This run uses the IHP SG13G2 PDK with a modified .lib file. The gates' delay, capacitance and power values were changed, so the results differ from those of the original IHP SG13G2. The other PDK files (.lef, .gds, wire RC) are unchanged.

### src/rtl/ps2_keyboard_decoder_pkg.sv
// Shared constants, frame states and key-event type for the PS/2 keyboard decoder.
// No logic here; only types and a byte classifier.
// Consumers import ps2_keyboard_decoder_pkg::*.
package ps2_keyboard_decoder_pkg;

    localparam logic [7:0] SC_EXT     = 8'hE0;
    localparam logic [7:0] SC_BRK     = 8'hF0;
    localparam logic [7:0] SC_PAUSE   = 8'hE1;
    localparam logic [7:0] SC_BAT_OK  = 8'hAA;
    localparam logic [7:0] SC_ACK     = 8'hFA;
    localparam logic [7:0] SC_ECHO    = 8'hEE;
    localparam logic [7:0] SC_RESEND  = 8'hFE;
    localparam logic [7:0] SC_ERR_LO  = 8'h00;
    localparam logic [7:0] SC_ERR_HI  = 8'hFF;

    localparam logic [2:0] PAUSE_SKIP = 3'd7;

    typedef enum logic [1:0] {
        FRM_IDLE   = 2'd0,
        FRM_DATA   = 2'd1,
        FRM_PARITY = 2'd2,
        FRM_STOP   = 2'd3
    } frame_state_t;

    typedef struct packed {
        logic [7:0] code;
        logic       make;
        logic       ext;
    } key_evt_t;

    // Keyboard status/response bytes carry no key information.
    function automatic logic is_response(input logic [7:0] b);
        return (b == SC_BAT_OK) || (b == SC_ACK) || (b == SC_ECHO) ||
               (b == SC_RESEND) || (b == SC_ERR_LO) || (b == SC_ERR_HI);
    endfunction

endpackage

### src/rtl/ps2_frame_rx.sv
// PS/2 frame receiver: 2-flop sync, ps2_clk glitch filter, 11-bit frame FSM, abort timeout.
// Latency: rx_done/rx_err are combinational in the cycle the STOP-bit fall is detected.
// Backpressure: none; results are single-cycle pulses. PS2_PARITY_CHECK_EN enables parity/stop checking.
module ps2_frame_rx
    import ps2_keyboard_decoder_pkg::*;
#(
    parameter int FILTER_LEN     = 8,
    parameter int TIMEOUT_CYCLES = 50000
) (
    input  logic       clk,
    input  logic       reset,
    input  logic       ps2_clk,
    input  logic       ps2_data,
    output logic [7:0] rx_byte,
    output logic       rx_done,
    output logic       rx_err
);

    localparam int FW = $clog2(FILTER_LEN + 1);
    localparam int TW = $clog2(TIMEOUT_CYCLES + 1);

    logic [1:0]    clk_sync;
    logic [1:0]    dat_sync;
    logic          clk_flt;
    logic          clk_flt_d;
    logic [FW-1:0] flt_cnt;
    logic [TW-1:0] tmo_cnt;

    frame_state_t  state, state_nxt;
    logic [2:0]    bit_cnt, bit_cnt_nxt;
    logic [7:0]    shreg, shreg_nxt;
    logic          fall;
    logic          bit_in;
    logic          tmo_hit;
    logic          stop_fall;

    // Idle bus is high, so sync and filter come out of reset at 1.
    always_ff @(posedge clk) begin
        if (reset) begin
            clk_sync  <= 2'b11;
            dat_sync  <= 2'b11;
            clk_flt   <= 1'b1;
            clk_flt_d <= 1'b1;
            flt_cnt   <= '0;
        end else begin
            clk_sync  <= {clk_sync[0], ps2_clk};
            dat_sync  <= {dat_sync[0], ps2_data};
            clk_flt_d <= clk_flt;
            if (clk_sync[1] == clk_flt) begin
                flt_cnt <= '0;
            end else if (flt_cnt == FW'(FILTER_LEN - 1)) begin
                clk_flt <= clk_sync[1];
                flt_cnt <= '0;
            end else begin
                flt_cnt <= flt_cnt + 1'b1;
            end
        end
    end

    assign fall    = clk_flt_d & ~clk_flt;
    assign bit_in  = dat_sync[1];
    assign tmo_hit = (tmo_cnt == TW'(TIMEOUT_CYCLES - 1));

    always_ff @(posedge clk) begin
        if (reset || state == FRM_IDLE || fall) begin
            tmo_cnt <= '0;
        end else begin
            tmo_cnt <= tmo_cnt + 1'b1;
        end
    end

    always_ff @(posedge clk) begin
        if (reset) begin
            state   <= FRM_IDLE;
            bit_cnt <= '0;
            shreg   <= '0;
        end else begin
            state   <= state_nxt;
            bit_cnt <= bit_cnt_nxt;
            shreg   <= shreg_nxt;
        end
    end

    always_comb begin
        state_nxt   = state;
        bit_cnt_nxt = bit_cnt;
        shreg_nxt   = shreg;
        stop_fall   = 1'b0;
        case (state)
            FRM_IDLE: begin
                if (fall && !bit_in) begin
                    state_nxt   = FRM_DATA;
                    bit_cnt_nxt = '0;
                    shreg_nxt   = '0;
                end
            end
            FRM_DATA: begin
                if (fall) begin
                    shreg_nxt[bit_cnt] = bit_in;
                    if (bit_cnt == 3'd7) begin
                        state_nxt = FRM_PARITY;
                    end else begin
                        bit_cnt_nxt = bit_cnt + 3'd1;
                    end
                end
            end
            FRM_PARITY: begin
                if (fall) begin
                    state_nxt = FRM_STOP;
                end
            end
            FRM_STOP: begin
                if (fall) begin
                    state_nxt = FRM_IDLE;
                    stop_fall = 1'b1;
                end
            end
            default: state_nxt = FRM_IDLE;
        endcase
        // A stalled partial frame is dropped silently; a fall in the same cycle wins.
        if (state != FRM_IDLE && tmo_hit && !fall) begin
            state_nxt = FRM_IDLE;
        end
    end

    assign rx_byte = shreg;

`ifdef PS2_PARITY_CHECK_EN
    logic par_bit;
    logic frame_ok;

    always_ff @(posedge clk) begin
        if (reset) begin
            par_bit <= 1'b0;
        end else if (state == FRM_PARITY && fall) begin
            par_bit <= bit_in;
        end
    end

    // The stop bit is the data level at the STOP fall itself.
    assign frame_ok = bit_in & ((^shreg) ^ par_bit);
    assign rx_done  = stop_fall & frame_ok;
    assign rx_err   = stop_fall & ~frame_ok;
`else
    assign rx_done  = stop_fall;
    assign rx_err   = 1'b0;
`endif

endmodule

### src/rtl/ps2_keyboard_decoder.sv
// PS/2 set-2 keyboard decoder: folds E0/F0 prefixes and the E1 Pause sequence into single key events.
// Latency: key_valid/frame_err pulse 1 clk after the STOP-bit fall is detected.
// Backpressure: none; consumer must take key_valid pulses. PS2_PARITY_CHECK_EN enables frame_err.
module ps2_keyboard_decoder
    import ps2_keyboard_decoder_pkg::*;
#(
    parameter int FILTER_LEN     = 8,
    parameter int TIMEOUT_CYCLES = 50000
) (
    input  logic       clk,
    input  logic       reset,
    input  logic       ps2_clk,
    input  logic       ps2_data,
    output logic [7:0] keycode,
    output logic       key_make,
    output logic       key_ext,
    output logic       key_valid,
    output logic       frame_err
);

    logic [7:0] rx_byte;
    logic       rx_done;
    logic       rx_err;

    key_evt_t   evt_q;
    logic       ext_pend;
    logic       brk_pend;
    logic [2:0] skip_cnt;

    ps2_frame_rx #(
        .FILTER_LEN     (FILTER_LEN),
        .TIMEOUT_CYCLES (TIMEOUT_CYCLES)
    ) u_frame_rx (
        .clk      (clk),
        .reset    (reset),
        .ps2_clk  (ps2_clk),
        .ps2_data (ps2_data),
        .rx_byte  (rx_byte),
        .rx_done  (rx_done),
        .rx_err   (rx_err)
    );

    always_ff @(posedge clk) begin
        if (reset) begin
            evt_q     <= '0;
            ext_pend  <= 1'b0;
            brk_pend  <= 1'b0;
            skip_cnt  <= '0;
            key_valid <= 1'b0;
            frame_err <= 1'b0;
        end else begin
            key_valid <= 1'b0;
            frame_err <= rx_err;
            if (rx_done) begin
                // Pause bytes are swallowed whole, prefixes included.
                if (skip_cnt != 3'd0) begin
                    skip_cnt <= skip_cnt - 3'd1;
                end else if (rx_byte == SC_EXT) begin
                    ext_pend <= 1'b1;
                end else if (rx_byte == SC_BRK) begin
                    brk_pend <= 1'b1;
                end else if (rx_byte == SC_PAUSE) begin
                    skip_cnt <= PAUSE_SKIP;
                end else if (!is_response(rx_byte)) begin
                    evt_q     <= '{code: rx_byte, make: ~brk_pend, ext: ext_pend};
                    key_valid <= 1'b1;
                    ext_pend  <= 1'b0;
                    brk_pend  <= 1'b0;
                end
            end
        end
    end

    assign keycode  = evt_q.code;
    assign key_make = evt_q.make;
    assign key_ext  = evt_q.ext;

endmodule

### config.mk
export PLATFORM = ihp-sg13g2
export DESIGN_NAME = ps2_keyboard_decoder
export DESIGN_NICKNAME = d
export VERILOG_FILES = /design/src/rtl/ps2_keyboard_decoder_pkg.sv /design/src/rtl/ps2_frame_rx.sv /design/src/rtl/ps2_keyboard_decoder.sv
export SDC_FILE = /design/constraint.sdc
export NUM_CORES = 1
export LEC_CHECK = 0
export BUFFER_PORTS_ARGS = -buffer_cell sg13g2_buf_4
export CAP_MARGIN = 20
export CORE_MARGIN = 20
export CORE_UTILIZATION = 26
export DETAILED_ROUTE_END_ITERATION = 6
export GPL_ROUTABILITY_DRIVEN = 0
export LIB_FILES = /design/modified/sg13g2_stdcell_typ_1p20V_25C.lib
export MAX_ROUTING_LAYER = Metal4
export PLACE_DENSITY = 0.4
export SLEW_MARGIN = 0
export SYNTH_ARGS = -nofsm -noshare
export SYNTH_HDL_FRONTEND = slang
export SYNTH_HIERARCHICAL = 1
export SYNTH_SLANG_ARGS = --single-unit
### constraint.sdc
create_clock -name clk -period 1.6 [get_ports clk]
set_input_delay 0.16 -clock clk [delete_from_list [all_inputs] [get_ports clk]]
set_output_delay 0.16 -clock clk [all_outputs]
set_load 0.05 [all_outputs]
### ihp-sg13g2_excerpts/config.mk
# From ihp-sg13g2/config.mk (excerpt)
# A value set with ?= is a default, which the design's own settings replace.
export DONT_USE_CELLS += \
sg13g2_lgcp_1 \
sg13g2_sighold \
sg13g2_slgcp_1 \
sg13g2_dfrbp_2
export IO_PLACER_V ?= Metal2
export IO_PLACER_H ?= Metal3
export MIN_ROUTING_LAYER    ?= Metal2
export MAX_ROUTING_LAYER    ?= Metal5
### ihp-sg13g2_excerpts/tech.lef
# From ihp-sg13g2/lef/sg13g2_tech.lef (excerpt)
LAYER Metal2
  TYPE ROUTING ;
  DIRECTION VERTICAL ;
  PITCH 0.48 ;
  WIDTH 0.20 ;
END Metal2
LAYER Metal3
  TYPE ROUTING ;
  DIRECTION HORIZONTAL ;
  PITCH 0.42 ;
  WIDTH 0.20 ;
END Metal3
LAYER Metal4
  TYPE ROUTING ;
  DIRECTION VERTICAL ;
  PITCH 0.48 ;
  WIDTH 0.20 ;
END Metal4
LAYER Metal5
  TYPE ROUTING ;
  DIRECTION HORIZONTAL ;
  PITCH 0.42 ;
  WIDTH 0.20 ;
END Metal5
# From ihp-sg13g2/lef/sg13g2_stdcell.lef (excerpt)
SITE CoreSite
  CLASS CORE ;
  SIZE 0.48 BY 3.78 ;
END CoreSite
### ihp-sg13g2_excerpts/setRC.tcl
# From ihp-sg13g2/setRC.tcl (excerpt)
# kohm/um and pF/um, for estimates until the routed wires are extracted.
set_layer_rc -layer Metal2 -resistance 2.53519E-03 -capacitance 1.69121E-04
set_layer_rc -layer Metal3 -resistance 1.54329E-03 -capacitance 1.82832E-04
set_layer_rc -layer Metal4 -resistance 6.31424E-04 -capacitance 1.66454E-04
set_layer_rc -layer Metal5 -resistance 6.84051E-04 -capacitance 8.57431E-05
set_wire_rc -signal -resistance 2.07259E-03 -capacitance 1.73072E-04
set_wire_rc -clock -resistance 2.48603E-03 -capacitance 1.44812E-04
### ihp-sg13g2_excerpts/modified/cells.lib
/* modified .lib (not the original values) */
/* An excerpt, not the whole library; the values are the modified ones that the flow read. It holds,
   for a selection of cell families, the type with the most total area after synthesis of the first
   run. Some cells of the worst setup path after synthesis of the first run are included. Delay
   tables are given for some arcs of that path, cut to the rows and columns near its slews and
   loads. Of an arc's conditions, only those that set its delay on the path are kept. Further tables
   are examples, with their first few index points only. Other cells, attributes and tables are
   omitted. */
/* /design/modified/sg13g2_stdcell_typ_1p20V_25C.lib (modified) */
library (sg13g2_stdcell_typ_1p20V_25C) {
  delay_model : table_lookup;
  capacitive_load_unit (1,pf);
  leakage_power_unit : "1pW";
  time_unit : "1ns";
  voltage_unit : "1V";
  input_threshold_pct_fall : 50;
  input_threshold_pct_rise : 50;
  nom_voltage : 1.2;
  output_threshold_pct_fall : 50;
  output_threshold_pct_rise : 50;
  slew_lower_threshold_pct_fall : 20;
  slew_lower_threshold_pct_rise : 20;
  slew_upper_threshold_pct_fall : 80;
  slew_upper_threshold_pct_rise : 80;
  power_lut_template (POWER_7x7ds1) {
    variable_1 : input_transition_time;
    variable_2 : total_output_net_capacitance;
  }
  lu_table_template (TIMING_DELAY_7x7ds1) {
    variable_1 : input_net_transition;
    variable_2 : total_output_net_capacitance;
  }
  power_lut_template (passive_POWER_7x1ds1) {
    variable_1 : input_transition_time;
  }
  cell (sg13g2_a21oi_1) {
    area : 9.072;
    cell_leakage_power : 231.244;
    pin (Y) {
      direction : "output";
      function : "!((A1*A2)+B1)";
      internal_power () {
        related_pin : "B1";
        rise_power (POWER_7x7ds1) {
          index_1 ("0.0186, 0.0966");
          index_2 ("0.001, 0.0234, 0.039");
          values ( \
            "0.00410089, 0.0049191, 0.00484363", \
            "0.00399219, 0.00446402, 0.00455185" \
          );
        }
      }
    }
    pin (A1) {
      direction : "input";
      capacitance : 0.00280295;
    }
    pin (A2) {
      direction : "input";
      capacitance : 0.00283603;
    }
    pin (B1) {
      direction : "input";
      capacitance : 0.00267681;
    }
  }
  cell (sg13g2_a221oi_1) {
    area : 14.5152;
    pin (Y) {
      direction : "output";
      function : "!((A1*A2)+(B1*B2)+C1)";
      timing () {
        related_pin : "C1";
        timing_sense : negative_unate;
        timing_type : combinational;
        when : "(!A1 * !A2 * B1 * !B2)";
        cell_rise (TIMING_DELAY_7x7ds1) {
          index_1 ("0.0186, 0.0966, 0.174");
          index_2 ("0.001, 0.0234, 0.039");
          values ( \
            "0.0644855, 0.241558, 0.362199", \
            "0.0945874, 0.275791, 0.396959", \
            "0.11585, 0.309782, 0.430827" \
          );
        }
      }
    }
    pin (A1) {
      direction : "input";
      capacitance : 0.00275889;
    }
    pin (A2) {
      direction : "input";
      capacitance : 0.0027923;
    }
    pin (B1) {
      direction : "input";
      capacitance : 0.00271981;
    }
    pin (B2) {
      direction : "input";
      capacitance : 0.00280915;
    }
    pin (C1) {
      direction : "input";
      capacitance : 0.00265599;
    }
  }
  cell (sg13g2_and2_2) {
    area : 10.8864;
    pin (X) {
      direction : "output";
      function : "(A*B)";
      timing () {
        related_pin : "A";
        timing_sense : positive_unate;
        timing_type : combinational;
        cell_rise (TIMING_DELAY_7x7ds1) {
          index_1 ("0.174, 0.3294");
          index_2 ("0.001, 0.0468");
          values ( \
            "0.200809, 0.312804", \
            "0.253604, 0.370935" \
          );
        }
      }
    }
    pin (A) {
      direction : "input";
      capacitance : 0.00274173;
    }
    pin (B) {
      direction : "input";
      capacitance : 0.00275748;
    }
  }
  cell (sg13g2_and4_1) {
    area : 14.5152;
    cell_leakage_power : 224.825;
    pin (X) {
      direction : "output";
      function : "(A*B*C*D)";
    }
    pin (A) {
      direction : "input";
      capacitance : 0.00255935;
    }
    pin (B) {
      direction : "input";
      capacitance : 0.00269545;
    }
    pin (C) {
      direction : "input";
      capacitance : 0.00269049;
    }
    pin (D) {
      direction : "input";
      capacitance : 0.00269908;
    }
  }
  cell (sg13g2_buf_1) {
    area : 7.2576;
    cell_leakage_power : 209.602;
    pin (X) {
      direction : "output";
      function : "A";
    }
    pin (A) {
      direction : "input";
      capacitance : 0.00185598;
    }
  }
  cell (sg13g2_buf_8) {
    area : 23.5872;
    pin (X) {
      direction : "output";
      function : "A";
      timing () {
        related_pin : "A";
        timing_sense : positive_unate;
        timing_type : combinational;
        cell_rise (TIMING_DELAY_7x7ds1) {
          index_1 ("0.0186, 0.0966, 0.174");
          index_2 ("0.001, 0.1872");
          values ( \
            "0.0508421, 0.117127", \
            "0.0852474, 0.152602", \
            "0.107631, 0.176773" \
          );
        }
      }
    }
    pin (A) {
      direction : "input";
      capacitance : 0.00702394;
    }
  }
  cell (sg13g2_dfrbpq_1) {
    area : 48.9888;
    cell_leakage_power : 1199.71;
    pin (Q) {
      direction : "output";
      function : "IQ";
      timing () {
        related_pin : "CLK";
        timing_sense : non_unate;
        timing_type : rising_edge;
        cell_rise (TIMING_DELAY_7x7ds1) {
          index_1 ("0.0186, 0.0966");
          index_2 ("0.001, 0.0234");
          values ( \
            "0.198516, 0.281376", \
            "0.246231, 0.329822" \
          );
        }
      }
    }
    pin (CLK) {
      direction : "input";
      capacitance : 0.00288047;
      internal_power () {
        rise_power (passive_POWER_7x1ds1) {
          index_1 ("0.0186, 0.0966, 0.174");
          values ( \
            "0.0176749, 0.0170568, 0.017099" \
          );
        }
      }
    }
    pin (D) {
      direction : "input";
      capacitance : 0.0014764;
    }
    pin (RESET_B) {
      direction : "input";
      capacitance : 0.00529013;
    }
    ff (IQ,IQN) {
      clear : "RESET_B'";
      clocked_on : "CLK";
      next_state : "D";
    }
  }
  cell (sg13g2_inv_1) {
    area : 5.4432;
    cell_leakage_power : 106.475;
    pin (Y) {
      direction : "output";
      function : "!(A)";
      timing () {
        related_pin : "A";
        timing_sense : negative_unate;
        timing_type : combinational;
        cell_rise (TIMING_DELAY_7x7ds1) {
          index_1 ("0.0186, 0.0966, 0.174");
          index_2 ("0.001, 0.0234");
          values ( \
            "0.0242663, 0.100178", \
            "0.0470034, 0.150307", \
            "0.058362, 0.190015" \
          );
        }
      }
    }
    pin (A) {
      direction : "input";
      capacitance : 0.00346961;
    }
  }
  cell (sg13g2_mux2_1) {
    area : 18.144;
    cell_leakage_power : 349.801;
    pin (X) {
      direction : "output";
      function : "(!S*A0)+(S*A1)";
      timing () {
        related_pin : "S";
        timing_sense : negative_unate;
        timing_type : combinational;
        when : "(A0 * !A1)";
        cell_fall (TIMING_DELAY_7x7ds1) {
          index_1 ("0.0186, 0.0966, 0.174");
          index_2 ("0.001, 0.0234");
          values ( \
            "0.173259, 0.255855", \
            "0.21499, 0.297496", \
            "0.241582, 0.323941" \
          );
        }
      }
    }
    pin (A0) {
      direction : "input";
      capacitance : 0.00264152;
    }
    pin (A1) {
      direction : "input";
      capacitance : 0.00274038;
    }
    pin (S) {
      direction : "input";
      capacitance : 0.00479779;
    }
  }
  cell (sg13g2_nand2b_2) {
    area : 14.5152;
    pin (Y) {
      direction : "output";
      function : "!(!A_N*B)";
      timing () {
        related_pin : "B";
        timing_sense : negative_unate;
        timing_type : combinational;
        cell_fall (TIMING_DELAY_7x7ds1) {
          index_1 ("0.0966, 0.174");
          index_2 ("0.001, 0.0468");
          values ( \
            "0.0534032, 0.187414", \
            "0.0662677, 0.226881" \
          );
        }
      }
    }
    pin (A_N) {
      direction : "input";
      capacitance : 0.00202371;
    }
    pin (B) {
      direction : "input";
      capacitance : 0.00516641;
    }
  }
  cell (sg13g2_nand3_1) {
    area : 9.072;
    cell_leakage_power : 116.828;
    pin (Y) {
      direction : "output";
      function : "!(A*B*C)";
    }
    pin (A) {
      direction : "input";
      capacitance : 0.00264939;
    }
    pin (B) {
      direction : "input";
      capacitance : 0.00276873;
    }
    pin (C) {
      direction : "input";
      capacitance : 0.00274084;
    }
  }
  cell (sg13g2_nor2_1) {
    area : 7.2576;
    cell_leakage_power : 110.288;
    pin (Y) {
      direction : "output";
      function : "!(A+B)";
      timing () {
        related_pin : "B";
        timing_sense : negative_unate;
        timing_type : combinational;
        cell_rise (TIMING_DELAY_7x7ds1) {
          index_1 ("0.174, 0.3294");
          index_2 ("0.001, 0.0234");
          values ( \
            "0.0692607, 0.23172", \
            "0.0857859, 0.288969" \
          );
        }
      }
      internal_power () {
        related_pin : "B";
        rise_power (POWER_7x7ds1) {
          index_1 ("0.0186, 0.0966");
          index_2 ("0.001, 0.0234, 0.039");
          values ( \
            "0.00270526, 0.00321125, 0.00321429", \
            "0.00260423, 0.00290449, 0.00294751" \
          );
        }
      }
    }
    pin (A) {
      direction : "input";
      capacitance : 0.00370963;
    }
    pin (B) {
      direction : "input";
      capacitance : 0.00356125;
    }
  }
  cell (sg13g2_o21ai_1) {
    area : 9.072;
    cell_leakage_power : 148.169;
    pin (Y) {
      direction : "output";
      function : "!((A1+A2)*B1)";
      timing () {
        related_pin : "A1";
        timing_sense : negative_unate;
        timing_type : combinational;
        cell_rise (TIMING_DELAY_7x7ds1) {
          index_1 ("0.0186, 0.0966, 0.174");
          index_2 ("0.001, 0.0234");
          values ( \
            "0.0748625, 0.250462", \
            "0.10679, 0.286756", \
            "0.12755, 0.317817" \
          );
        }
      }
    }
    pin (A1) {
      direction : "input";
      capacitance : 0.00333783;
    }
    pin (A2) {
      direction : "input";
      capacitance : 0.00330719;
    }
    pin (B1) {
      direction : "input";
      capacitance : 0.00317753;
    }
  }
  cell (sg13g2_or3_1) {
    area : 12.7008;
    cell_leakage_power : 225.558;
    pin (X) {
      direction : "output";
      function : "(A+B+C)";
      timing () {
        related_pin : "C";
        timing_sense : positive_unate;
        timing_type : combinational;
        cell_fall (TIMING_DELAY_7x7ds1) {
          index_1 ("0.0186, 0.0966, 0.174");
          index_2 ("0.001, 0.0234");
          values ( \
            "0.110387, 0.183613", \
            "0.138479, 0.212342", \
            "0.161078, 0.236222" \
          );
        }
      }
    }
    pin (A) {
      direction : "input";
      capacitance : 0.00290554;
    }
    pin (B) {
      direction : "input";
      capacitance : 0.00283095;
    }
    pin (C) {
      direction : "input";
      capacitance : 0.00269145;
    }
  }
  cell (sg13g2_tiehi) {
    area : 7.2576;
    cell_leakage_power : 114.39;
    pin (L_HI) {
      direction : "output";
      function : "1";
    }
  }
  cell (sg13g2_xnor2_1) {
    area : 14.5152;
    cell_leakage_power : 362.267;
    pin (Y) {
      direction : "output";
      function : "!(A^B)";
      timing () {
        related_pin : "A";
        timing_sense : non_unate;
        timing_type : combinational;
        cell_rise (TIMING_DELAY_7x7ds1) {
          index_1 ("0.0186, 0.0966, 0.174");
          index_2 ("0.001, 0.0234");
          values ( \
            "0.0587478, 0.201328", \
            "0.0884928, 0.23607", \
            "0.106971, 0.266076" \
          );
        }
      }
    }
    pin (A) {
      direction : "input";
      capacitance : 0.00500339;
    }
    pin (B) {
      direction : "input";
      capacitance : 0.0045286;
    }
  }
}
# results with the modified .lib
-- Word-level counts from Yosys, hierarchy flattened
Cells that the tools add are included.
- add/sub/neg operators: 4
- $lt $le $gt $ge: 2
- equality and inequality tests: 28
- multiplexer cells: 28
- bitwise gates (word level): 10
- reduce and logical (&&, ||, !) cells: 30
- operators by type and width (operator ; count):
    8-bit equality test, second input constant ; 8
    3-bit 2-to-1 mux ; 7
    2-bit != test, second input constant ; 9
    16-bit by 1-bit adder with 16-bit output, second input constant ; 1
    16-bit equality test, second input constant ; 1
    8-bit 2-to-1 mux ; 2
    8-bit case mux with 2 select lines ; 1
    5-bit AND reduction ; 3
    2-bit 2-to-1 mux ; 5
    1-bit 2-to-1 mux ; 9
    1-bit NOT ; 9
    8-bit bitwise mux ; 1
    8-bit zero test ; 1
    2-bit by 1-bit != test with 1-bit output, second input constant ; 4
    2-bit case mux with 4 select lines ; 1
    4-bit AND reduction ; 2
    1-bit logical OR ; 7
    3-bit case mux with 2 select lines ; 1
    6-bit AND reduction ; 1
    2-bit nonzero test ; 3
    6-bit OR reduction ; 1
    4-bit by 1-bit adder with 4-bit output, second input constant ; 1
    2-bit equality test, second input constant ; 2
    4-bit by 3-bit equality test with 1-bit output, second input constant ; 1
    17 further kinds ; 21
- register bits after elaboration: 55
- bits of input ports: 4
- output and inout port bits: 12
- word-level logic and storage cells: 118

-- Depth between registers and ports, before layout
Gate-level depths: netlist of the first run.
- word-level depth: 10
- mapped depth: 9
- depth with buffers taken out: 7

-- Modules after synthesis
Netlist of the first run, hierarchy kept.
- modules (own cells, without submodules) (module ; instances ; cells each ; area an instance (um2) ; sequential area each (um2)):
    ps2_frame_rx ; 1 ; 209 ; 3503.6 ; 1910.6
    ps2_keyboard_decoder ; 1 ; 94 ; 1636.6 ; 832.8

-- Worst setup path after synthesis of the first run
No wires, ideal clock.
- path kind: register -> register
- start: register u_frame_rx.state[0]
- end: register evt_q, in the netlist key_ext
- library setup time: 0.158 ns
- arrival: 1.573 ns
- data required time: 1.442 ns
- path slack: -0.131 ns
- stages on the path, launching flop included: 9
- path buffers: 1
- clock period less this slack: 1.731 ns
- cell sequence: dfrbpq_1 -> nand3b_1 -> nor2_1 -> nand2b_2 -> or3_1 -> a221oi_1 -> and2_2 -> buf_8 -> mux2_1
- word-level cells in the longest chain between the ends: 3
- RTL lines (what ; RTL line ; text):
    from (decl) ; ps2_frame_rx.sv:29 ; frame_state_t state, state_nxt;
    from (signal assigned) ; ps2_frame_rx.sv:78 ; state <= state_nxt;
    2-bit equality test ; ps2_frame_rx.sv:89 ; case (state)
    1-bit 2-to-1 mux ; ps2_frame_rx.sv:89 ;
    via rx_done ; ps2_keyboard_decoder.sv:22 ; logic rx_done;
    6-bit AND reduction (no line) ; -- ;
    to (signal assigned) ; ps2_keyboard_decoder.sv:65 ; evt_q <= '{code: rx_byte, make: ~brk_pend, ext: ext_pend};
    to (decl) ; ps2_keyboard_decoder.sv:25 ; key_evt_t evt_q;
The timed path passes the listed nets, and every way through them passes these cells.
A chain may end at the register's enable or synchronous reset.

-- Worst setup path in the final report of the first run
- start: register u_frame_rx.clk_flt
- end: register evt_q, in the netlist keycode[6]
- word-level cells in the longest chain between the ends: 5
- RTL lines (what ; RTL line ; text):
    from (decl) ; ps2_frame_rx.sv:24 ; logic clk_flt;
    from (signal assigned) ; ps2_frame_rx.sv:52 ; clk_flt <= clk_sync[1];
    1-bit NOT ; ps2_frame_rx.sv:60 ; assign fall = clk_flt_d & ~clk_flt;
    1-bit AND ; ps2_frame_rx.sv:60 ;
    1-bit 2-to-1 mux ; ps2_frame_rx.sv:113 ; if (fall) begin
    1-bit 2-to-1 mux ; ps2_frame_rx.sv:89 ;
    via rx_done ; ps2_keyboard_decoder.sv:22 ;
    6-bit AND reduction (no line) ; -- ;
The timed path passes the listed nets, and every way through them passes these cells.

-- The excerpt's cells in the synthesized netlist of the first run
- instances and area (library cell ; count ; area (um2)):
    dfrbpq_1 ; 56 ; 2743.4
    a21oi_1 ; 26 ; 235.9
    nor2_1 ; 32 ; 232.2
    o21ai_1 ; 24 ; 217.7
    nand3_1 ; 19 ; 172.4
    mux2_1 ; 7 ; 127.0
    xnor2_1 ; 7 ; 101.6
    buf_1 ; 12 ; 87.1
    or3_1 ; 6 ; 76.2
    inv_1 ; 11 ; 59.9
    and4_1 ; 3 ; 43.5
    a221oi_1 ; 2 ; 29.0
    buf_8 ; 1 ; 23.6
    nand2b_2 ; 1 ; 14.5
    tiehi ; 2 ; 14.5
    and2_2 ; 1 ; 10.9
    types not in the excerpt (19) ; 93 ; 950.7
    total ; 303 ; 5140.2

-- Worst setup path after synthesis of the first run, arc by arc
No wires, ideal clock.
- path kind: register -> register
- clock arrival at the launching flip-flop: 0.0000 ns
- arc by arc (library cell ; arc ; edge in and out ; input transition (ns) ; fanout ; output load (pF) ; arc delay (ns)):
    dfrbpq_1 ; CLK to Q ; rise to rise ; 0.0000 ; 7 ; 0.0205 ; 0.2590
    nand3b_1 ; B to Y ; rise to fall ; 0.1167 ; 5 ; 0.0207 ; 0.2379
    nor2_1 ; B to Y ; fall to rise ; 0.2175 ; 2 ; 0.0073 ; 0.1231
    nand2b_2 ; B to Y ; rise to fall ; 0.1076 ; 5 ; 0.0150 ; 0.0975
    or3_1 ; C to X ; fall to fall ; 0.0777 ; 2 ; 0.0046 ; 0.1436
    a221oi_1 ; C1 to Y ; fall to rise ; 0.0387 ; 4 ; 0.0132 ; 0.1692
    and2_2 ; A to X ; rise to rise ; 0.2455 ; 3 ; 0.0168 ; 0.2646
    buf_8 ; A to X ; rise to rise ; 0.0829 ; 10 ; 0.0438 ; 0.0946
    mux2_1 ; S to X ; rise to fall ; 0.0343 ; 1 ; 0.0015 ; 0.1834
- arrival: 1.5730 ns
- data required time: 1.4417 ns
- path slack: -0.1313 ns

# results with the modified .lib
==> results of run 1 <==
-- kinds of logic (layout without fill, tap and decap cells) --
kind of cell | count (synthesis) | count (layout) | synth area share, %
mux | 10 | 10 | 3.64
simple gates | 140 | 140 | 24.9
xor+xnor | 14 | 14 | 3.95
other cells | 3 | 57 | 0.424
compound gates | 53 | 53 | 9.64
flops | 56 | 56 | 53.4
buf+inv | 27 | 69 | 4.06
-- worst max path at each step --
stage | depth (start not counted) | from | endpoint
5_1_grt | 8 | u_frame_rx/clk_flt | keycode[0]
4_1_cts | 8 | u_frame_rx/clk_flt | keycode[6]
6_report | 8 | u_frame_rx/clk_flt | keycode[6]
2_1_floorplan | 8 | u_frame_rx/clk_flt | key_ext
3_3_place_gp | 8 | u_frame_rx/clk_flt | keycode[6]
3_5_place_dp | 8 | u_frame_rx/clk_flt | keycode[6]
-- Yosys cell counts, drive strengths merged --
cell | count | area (um2)
mux2 | 10 | 187
o21ai | 24 | 218
inv | 11 | 59.9
xnor2 | 7 | 102
nand3b | 2 | 25.4
or3 | 6 | 76.2
or2 | 7 | 63.5
nand4 | 5 | 54.4
nand3 | 19 | 172
a21oi | 26 | 236
a21o | 1 | 12.7
nor2 | 32 | 232
a221oi | 2 | 29.0
nand2 | 16 | 116
nor2b | 21 | 194
and3 | 3 | 38.1
nor4 | 8 | 87.1
tiehi | 2 | 14.5
dfrbpq | 56 | 2740
nor3 | 8 | 79.8
nand2b | 8 | 78.0
buf | 16 | 149
and4 | 3 | 43.5
tielo | 1 | 7.26
and2 | 2 | 20.0
xor2 | 7 | 102
-- report_power, final --
part	internal, mW	total (mW)	switching (mW)
Sequential	3.02	3.02	0.00159
Combinational	0.0150	0.0470	0.0319
Clock	0.604	0.946	0.340
Total	3.64	4.01	0.374
-- routing by layer --
metal	vias up	GRT usage [%]
Metal2	941	8.86
Metal1	1211	-
Metal5	-	-
Metal4	0	0
Metal3	7	5.77
-- timing repair --
action                                  4_1_cts  5_1_grt
gates resized for setup                       0        2
setup buffers                                 0        0
endpoints found under the setup margin        0        5
-- final cells by class --
| type | instances | area share [%] |
|---|---|---|
| Sequential cell | 56 | 45.2 |
| Inverter | 11 | 0.986 |
| Tie cell | 57 | 6.81 |
| Multi-Input combinational cell | 217 | 35.7 |
| Timing Repair Buffer | 42 | 6.90 |
| Clock buffer | 16 | 4.33 |
-- worst register-to-register path, stage by stage (launching register included) --
cell and delay (ns):
dfrbpq_2 0.22, nand3b_1 0.16, nor2_2 0.10, nand2b_2 0.06, or3_1 0.14, a221oi_1 0.12, and2_2 0.21, buf_2 0.10
mux2_2 0.22
-- flip-flops by register name, summed over array words and instances, names as in the netlist, 2 cells and up --
name,flops
u_frame_rx/bit_cnt,3
u_frame_rx/state,2
u_frame_rx/dat_sync,2
u_frame_rx/tmo_cnt,16
u_frame_rx/clk_sync,2
u_frame_rx/rx_byte,8
keycode,8
skip_cnt,3
u_frame_rx/flt_cnt,4
-- metrics by stage --
| step | util (%) | setup WS [ns] | hold WS (ns) |
|---|---|---|---|
| final | 31.8 | 0.112 | 0.172 |
| after global routing | 31.8 | 0.0191 | 0.159 |
| after floorplan | - | -0.101 | 0.281 |
| after detailed placement | 30.4 | 0.0510 | 0.329 |
| after CTS | 31.8 | 0.0475 | 0.164 |
| after global placement | 30.4 | 0.0618 | 0.328 |
-- cells in the final DEF (no fill, tap or decap), types with 8 or more instances in the layout --
| cell type | Yosys | final |
|---|---|---|
| nor2_1 | 32 | 31 |
| a21oi_1 | 26 | 26 |
| nor4_1 | 8 | 8 |
| tiehi | 2 | 56 |
| buf_8 | 1 | 9 |
| dfrbpq_1 | 56 | 54 |
| buf_1 | 12 | 31 |
| inv_1 | 11 | 11 |
| nor2b_1 | 20 | 20 |
| o21ai_1 | 24 | 24 |
| nand3_1 | 19 | 19 |
| buf_4 | 2 | 15 |
| nand2_1 | 16 | 16 |
==> impl_metrics.py, run 1 <==
metrics = {
    "pwr": {
        "p_total_mw": 4.01,
        "power_density_nw_per_um2": 660,
        "p_leak_nw": 1630,
        "peakVddDrop_uv": 5130,
    },
    "grt": {
        "grt_overflow": 0,
        "antenna_found_initial": 0,
        "grt_pass1_wl_mm": 13.5,
        "grt_pass1_vias": 2305,
        "grt_max_degree": 9,
        "gr-usage-all-layers_pct": 4.96,
    },
    "synth": {
        "synth_area_um2": 5140,
        "yosysSeqAreaShare_pct": 53.4,
        "ys_types": 35,
        "ys_warn_count": 4,
        "ys_seq_elements": 56,
        "postSynthAreaPerCell_um2": 17.0,
        "syn_inst": 303,
    },
    "sta": {
        "relSlewSlack_pct": 88.1,
        "max_freq_mhz": 672,
        "finalSetupViolCount": 0,
        "worst_pin_slew_ns": 0.298,
        "fin_skew_ns": 0.00240,
        "period_share_pct": 93.0,
        "layout_min_cycle_time_ns": 1.49,
        "drv_fanout": 0,
        "rsz0062_at_grt": "false",
        "hold_viol": 0,
        "finalSetupTns_ns": 0,
        "final_max_slew_viol_count": 0,
    },
    "route": {
        "wl_mm": 7.96,
        "wl_per_cell_um": 19.9,
        "dr.pass1.iters": 4,
        "metal3_length_mm": 3.60,
        "dr_wl_metal4_um": 39,
        "ant_nets": 0,
        "drt_iter0_markers": 94,
        "vias": 2159,
        "via_per_inst": 5.41,
        "metal2_length_mm": 4.32,
        "drc_errors": 0,
        "topRoutingLayerUsed": "Metal4",
    },
    "critical_path": {
        "r2r_slack_ns": 0.11,
        "crit_family": "simple AND/OR/NAND/NOR gates",
        "crit_path_end_kind": "register",
        "path_buf_inv": 1,
        "critPathSlowestCell": "dfrbpq_2",
        "start_kind": "register",
        "path_cells": "nand3b_1 -> nor2_2 -> nand2b_2 -> or3_1 -> a221oi_1 -> and2_2 -> buf_2 -> mux2_2",
        "critical_path.max_stage_delay_ns": 0.22,
        "ff2ff_path_depth": 8,
        "critPathKind": "reg2reg",
        "critPathMaxFanout": 4,
        "timing.rr.end": "keycode[6]",
        "r2r-start": "u_frame_rx/clk_flt",
        "worst-endpoint-arrival_ns": 1.49,
        "cp.required_ns": 1.60,
    },
    "placed_design": {
        "place_area_um2": 5800,
        "place_hpwl_mm": 6.03,
        "port_buffers": 15,
        "dpl.cell_count": 383,
    },
    "floorplan": {
        "nWellTaps": 0,
        "start_util_pct": 27.0,
        "core_area_um2": 19100,
        "num_rows": 36,
        "fp.dieH_um": 181,
        "die-area_um2": 32600,
        "fp.dieW_um": 181,
        "io_pins": 16,
    },
    "final_layout": {
        "fillers": 1266,
        "nets": 398,
        "fin_area_um2": 6070,
        "multi_input_area_um2": 2170,
        "syn2layout_area_growth_pct": 18.1,
        "regArea_um2": 2750,
        "fin_cells": 399,
        "num_antenna_cells": 0,
        "drive_above_1_share_pct": 9.52,
    },
    "clocking": {
        "htree_levels": 3,
        "postCtsHoldBufs": 0,
        "clockBufferDepth": 2,
        "cts_tree": "built",
        "root_buffer": "buf_8",
        "cts.sinks": 56,
        "path_clk_slew_ns": 0.03,
        "clkLatencyLatePin_ns": 0.15,
        "numCtsBuffers": 9,
    },
    "min_path": {
        "hold_depth": 2,
        "min_to": "u_frame_rx/bit_cnt[0]",
        "hold_path.class": "in2reg",
        "min_from": "reset",
    },
    "flow_run": {
        "maxCapViolations": 0,
    },
    "status": {
        "outcome": "completed",
    },
}
Power figures use the tool's default switching activity.
==> run 2, diff against run 1 <==
--- a/config.mk
+++ b/config.mk
@@ -14,6 +14,7 @@
 export LIB_FILES = /design/modified/sg13g2_stdcell_typ_1p20V_25C.lib
 export MAX_ROUTING_LAYER = Metal4
 export PLACE_DENSITY = 0.4
+export REMOVE_ABC_BUFFERS = 1
 export SLEW_MARGIN = 0
 export SYNTH_ARGS = -nofsm -noshare
 export SYNTH_HDL_FRONTEND = slang
# results with the modified .lib
==> run 2 against run 1 <==
- clock-buffer cell count is 7 lower
- flip-flop and latch count stayed put
- worst setup slack worse by 0.0029 ns
- critical endpoint unchanged
- highest routed layer unchanged
==> impl_metrics.py, run 2 (synthesis gave the netlist of run 1 again) <==
metrics = {
    "clocking": {
        "root_buffer": "buf_8",
        "postCtsHoldBufs": 0,
        "path_clk_slew_ns": 0.03,
        "clockBufferDepth": 2,
        "cts_resized": 0,
        "clkLatencyLatePin_ns": 0.15,
        "cts_tree": "built",
        "htree_levels": 3,
        "cts.sinks": 56,
        "numCtsBuffers": 9,
        "cts_setup_buffers": 0,
    },
    "floorplan": {
        "die-area_um2": 32600,
        "core_area_um2": 19100,
        "io_pins": 16,
        "start_util_pct": 27.0,
        "fp.dieH_um": 181,
        "fp.dieW_um": 181,
        "num_rows": 36,
        "nWellTaps": 0,
    },
    "pwr": {
        "peakVddDrop_uv": 3260,
        "power_density_nw_per_um2": 654,
        "p_total_mw": 3.93,
        "p_leak_nw": 1640,
    },
    "status": {
        "outcome": "completed",
    },
    "critical_path": {
        "path_cells": "nand3b_1 -> nor2_2 -> nand2b_2 -> or3_1 -> a221oi_1 -> and2_2 -> buf_4 -> mux2_2",
        "critPathKind": "reg2reg",
        "critPathSlowestCell": "dfrbpq_1",
        "start_kind": "register",
        "cp.required_ns": 1.60,
        "critical_path.max_stage_delay_ns": 0.22,
        "path_buf_inv": 1,
        "worst-endpoint-arrival_ns": 1.49,
        "crit_path_end_kind": "register",
        "critPathMaxFanout": 6,
        "crit_family": "simple AND/OR/NAND/NOR gates",
    },
    "grt": {
        "grt_pass1_vias": 2249,
        "grt_pass1_wl_mm": 13.3,
        "antenna_found_initial": 0,
        "grt_max_degree": 9,
        "grt_overflow": 0,
        "gr-usage-all-layers_pct": 4.85,
    },
    "sta": {
        "timing.hold.ws_ns": 0.191,
        "max_freq_mhz": 671,
        "relSlewSlack_pct": 86.1,
        "finalSetupViolCount": 0,
        "fin_ws_ns": 0.109,
        "final_max_slew_viol_count": 0,
        "hold_viol": 0,
        "layout_min_cycle_time_ns": 1.49,
        "rsz0062_at_grt": "true",
        "fin_skew_ns": 0.00300,
        "worst_pin_slew_ns": 0.348,
        "drv_fanout": 0,
        "period_share_pct": 93.2,
    },
    "route": {
        "ant_nets": 0,
        "vias": 2139,
        "via_per_inst": 5.48,
        "drt_iter0_markers": 72,
        "drc_errors": 0,
        "wl_per_cell_um": 20.4,
        "dr.pass1.iters": 4,
        "wl_mm": 7.97,
    },
    "final_layout": {
        "mostFrequentLayoutCells": "dfrbpq_1 (56), tiehi (56), nor2_1 (31), a21oi_1 (26), o21ai_1 (24)",
        "top_register": "u_frame_rx/tmo_cnt",
        "num_antenna_cells": 0,
        "fillers": 1289,
        "nets": 396,
        "syn2layout_area_growth_pct": 16.9,
        "largest_register_ffs": 16,
        "drive_above_1_share_pct": 8.97,
    },
    "placed_design": {
        "port_buffers": 15,
        "pre_cts_slack_ns": 0.0330,
        "place_hpwl_mm": 5.97,
    },
    "min_path": {
        "hold_path.class": "in2reg",
    },
    "flow_run": {
        "maxCapViolations": 0,
    },
}
run 2: cell count changes in the layout (fill, tap and decap cells not counted):
| cell | previous run | this run |
|---|---|---|
| dfrbpq_1 | 54 | 56 |
| buf_2 | 3 | 1 |
| buf_1 | 31 | 23 |
| buf_4 | 15 | 16 |
| dfrbpq_2 | 2 | 0 |
run 2: cell type report:
class	instances	area [um2]	share of cell area, %
Sequential cell	56	2740	45.7
Multi-Input combinational cell	217	2170	36.1
Tie cell	57	414	6.89
Timing Repair Buffer	40	408	6.80
Clock buffer	9	212	3.53
Inverter	11	59.9	0.997
run 2: worst paths after layout:
| path | cells after the start | from | slack (ns) | to |
|---|---|---|---|---|
| min reg2reg | 1 | u_frame_rx/clk_sync[0] | 0.34 | u_frame_rx/clk_sync[1] |
| min | 2 | ps2_data | 0.19 | u_frame_rx/dat_sync[0] |
| max | 8 | u_frame_rx/clk_flt | 0.11 | keycode[6] |
| max reg2reg | 8 | u_frame_rx/clk_flt | 0.11 | keycode[6] |
run 2: report_power, final:
part	switching [mW]	internal, mW
clock	0.323	0.540
sequential	0.00166	3.02
combinational	0.0320	0.0147
run 2: metal layers:
metal	routed length, um	track usage, %
Metal3	3720	6.10
Metal2	4230	8.07
Metal5	0	-
Metal4	17	0
run 2: worst register-to-register path: stages, from the launching register on:
cell and delay [ns]:
dfrbpq_1 0.22, nand3b_1 0.16, nor2_2 0.09, nand2b_2 0.06, or3_1 0.15, a221oi_1 0.13, and2_2 0.21, buf_4 0.11
mux2_2 0.22
run 2: metrics by stage:
step	cells	setup TNS (ns)	instance area (um2)	utilization [%]
final	390	0	6010	31.5
after global routing	390	-0.00931	6010	31.5
after floorplan	341	-1.84	5380	-
after detailed placement	381	0	5780	30.3
after CTS	390	0	6000	31.4
after global placement	381	0	5780	30.3
==> run 3, diff against run 2 <==
--- a/config.mk
+++ b/config.mk
@@ -8,12 +8,12 @@
 export BUFFER_PORTS_ARGS = -buffer_cell sg13g2_buf_4
 export CAP_MARGIN = 20
 export CORE_MARGIN = 20
-export CORE_UTILIZATION = 26
+export CORE_UTILIZATION = 40
 export DETAILED_ROUTE_END_ITERATION = 6
 export GPL_ROUTABILITY_DRIVEN = 0
 export LIB_FILES = /design/modified/sg13g2_stdcell_typ_1p20V_25C.lib
 export MAX_ROUTING_LAYER = Metal4
-export PLACE_DENSITY = 0.4
+export PLACE_DENSITY = 0.69
 export REMOVE_ABC_BUFFERS = 1
 export SLEW_MARGIN = 0
 export SYNTH_ARGS = -nofsm -noshare
# results with the modified .lib
==> run 3 against run 2 <==
- clock skew rose by 0.00059 ns
- non-clock buffer count down 2
- register-to-register slack barely moved
- via count decreased by 0.37%
- critical path depth unchanged
- total power fell by 8.3%
- final cell count shrank 0.51%
- largest power group unchanged
==> impl_metrics.py, run 3 (synthesis gave the netlist of run 1 again) <==
metrics = {
    "sta": {
        "worst_pin_slew_ns": 0.315,
        "relSlewSlack_pct": 87.5,
        "final_max_slew_viol_count": 0,
        "rsz0062_at_grt": "false",
        "fin_skew_ns": 0.00359,
        "timing.hold.ws_ns": 0.135,
        "period_share_pct": 92.4,
        "max_freq_mhz": 676,
        "finalSetupViolCount": 0,
        "fin_ws_ns": 0.122,
        "hold_viol": 0,
        "drv_fanout": 0,
        "layout_min_cycle_time_ns": 1.48,
    },
    "clocking": {
        "htree_levels": 3,
        "numCtsBuffers": 9,
        "cts.sinks": 56,
        "root_buffer": "buf_4",
        "clockBufferDepth": 2,
        "cts_setup_buffers": 0,
        "cts_resized": 0,
        "clkLatencyLatePin_ns": 0.20,
        "cts_tree": "built",
        "postCtsHoldBufs": 0,
        "path_clk_slew_ns": 0.04,
    },
    "route": {
        "ant_nets": 0,
        "dr.pass1.iters": 4,
        "via_per_inst": 5.49,
        "wl_mm": 7.16,
        "drc_errors": 0,
        "drt_iter0_markers": 112,
        "vias": 2131,
        "wl_per_cell_um": 18.4,
    },
    "final_layout": {
        "fin_area_um2": 5900,
        "top_register": "u_frame_rx/tmo_cnt",
        "drive_above_1_share_pct": 8.76,
        "regArea_um2": 2740,
        "largest_register_ffs": 16,
        "syn2layout_area_growth_pct": 14.8,
        "fillers": 736,
        "num_antenna_cells": 0,
        "mostFrequentLayoutCells": "dfrbpq_1 (56), tiehi (56), nor2_1 (32), a21oi_1 (26)",
        "nets": 394,
        "multi_input_area_um2": 2170,
    },
    "floorplan": {
        "fp.dieW_um": 153,
        "nWellTaps": 0,
        "io_pins": 16,
        "die-area_um2": 23500,
        "fp.dieH_um": 153,
        "core_area_um2": 12400,
        "num_rows": 29,
        "start_util_pct": 41.6,
    },
    "critical_path": {
        "path_cells": "nand3b_1 -> nor2_1 -> nand2b_2 -> or3_1 -> a221oi_1 -> and2_2 -> buf_2 -> mux2_2",
        "timing.rr.end": "keycode[7]",
        "critPathSlowestCell": "dfrbpq_1",
        "critPathKind": "reg2reg",
        "crit_family": "simple AND/OR/NAND/NOR gates",
        "start_kind": "register",
        "critPathMaxFanout": 6,
        "ff2ff_path_depth": 8,
        "crit_cells": 8,
        "crit_path_end_kind": "register",
        "critical_path.max_stage_delay_ns": 0.24,
        "cp.required_ns": 1.65,
        "path_buf_inv": 1,
        "worst-endpoint-arrival_ns": 1.53,
        "r2r-start": "u_frame_rx/clk_flt_d",
        "critPathLaunch": "u_frame_rx/clk_flt_d",
        "r2r_slack_ns": 0.12,
    },
    "placed_design": {
        "pre_cts_slack_ns": 0.0520,
        "port_buffers": 15,
        "place_area_um2": 5770,
        "place_hpwl_mm": 5.52,
    },
    "min_path": {
        "hold_path.class": "in2reg",
        "min_to": "u_frame_rx/clk_sync[0]",
        "min_from": "ps2_clk",
        "hold_depth": 2,
    },
    "grt": {
        "antenna_found_initial": 0,
        "gr-usage-all-layers_pct": 6.27,
        "grt_max_degree": 9,
        "grt_pass1_wl_mm": 12.4,
        "grt_pass1_vias": 2227,
        "grt_overflow": 0,
    },
    "pwr": {
        "p_total_mw": 3.60,
        "peakVddDrop_uv": 7940,
        "p_leak_nw": 832,
        "power_density_nw_per_um2": 610,
    },
    "flow_run": {
        "maxCapViolations": 0,
    },
    "status": {
        "outcome": "completed",
    },
}
==> run 3: cell types whose count changed in the layout (fill, tap and decap cells not counted), sizes merged <==
cell / change
buf: -2
==> run 3: power by group <==
| group | switching (mW) | internal [mW] |
|---|---|---|
| sequential | 0.00164 | 3.00 |
| combinational | 0.0322 | 0.0147 |
| clock | 0.278 | 0.271 |
==> run 3: final cells by class <==
cell class	instances	share of cell area [%]
inverter	11	1.01
tie	57	7.01
multi-input combinational	217	36.7
timing repair buffer	38	6.58
clock buffer	9	2.21
sequential	56	46.5
==> run 3: worst max path at each step <==
stage	endpoint	slack [ns]
detailed placement	keycode[7]	0.05
global route	keycode[7]	0.008
floorplan	keycode[6]	-0.21
CTS	keycode[7]	0.04
finish	keycode[7]	0.12
global placement	keycode[7]	0.08
==> run 3: metrics by stage <==
| stage | TNS, ns | util [%] | cells |
|---|---|---|---|
| after floorplan | -1.84 | - | 341 |
| after detailed placement | 0 | 46.6 | 379 |
| final | 0 | 47.7 | 388 |
| after global routing | 0 | 47.7 | 388 |
| after global placement | 0 | 46.6 | 379 |
| after CTS | 0 | 47.7 | 388 |
==> run 3: routing by layer <==
layer / wire (um) / global-route usage, % / vias up / part of all wire [%]
Metal5: 0 / - / - / 0
Metal4: 172 / 0 / 0 / 2.4
Metal3: 3060 / 6.89 / 37 / 43
Metal2: 3930 / 11.7 / 904 / 55
Metal1: - / - / 1190 / -
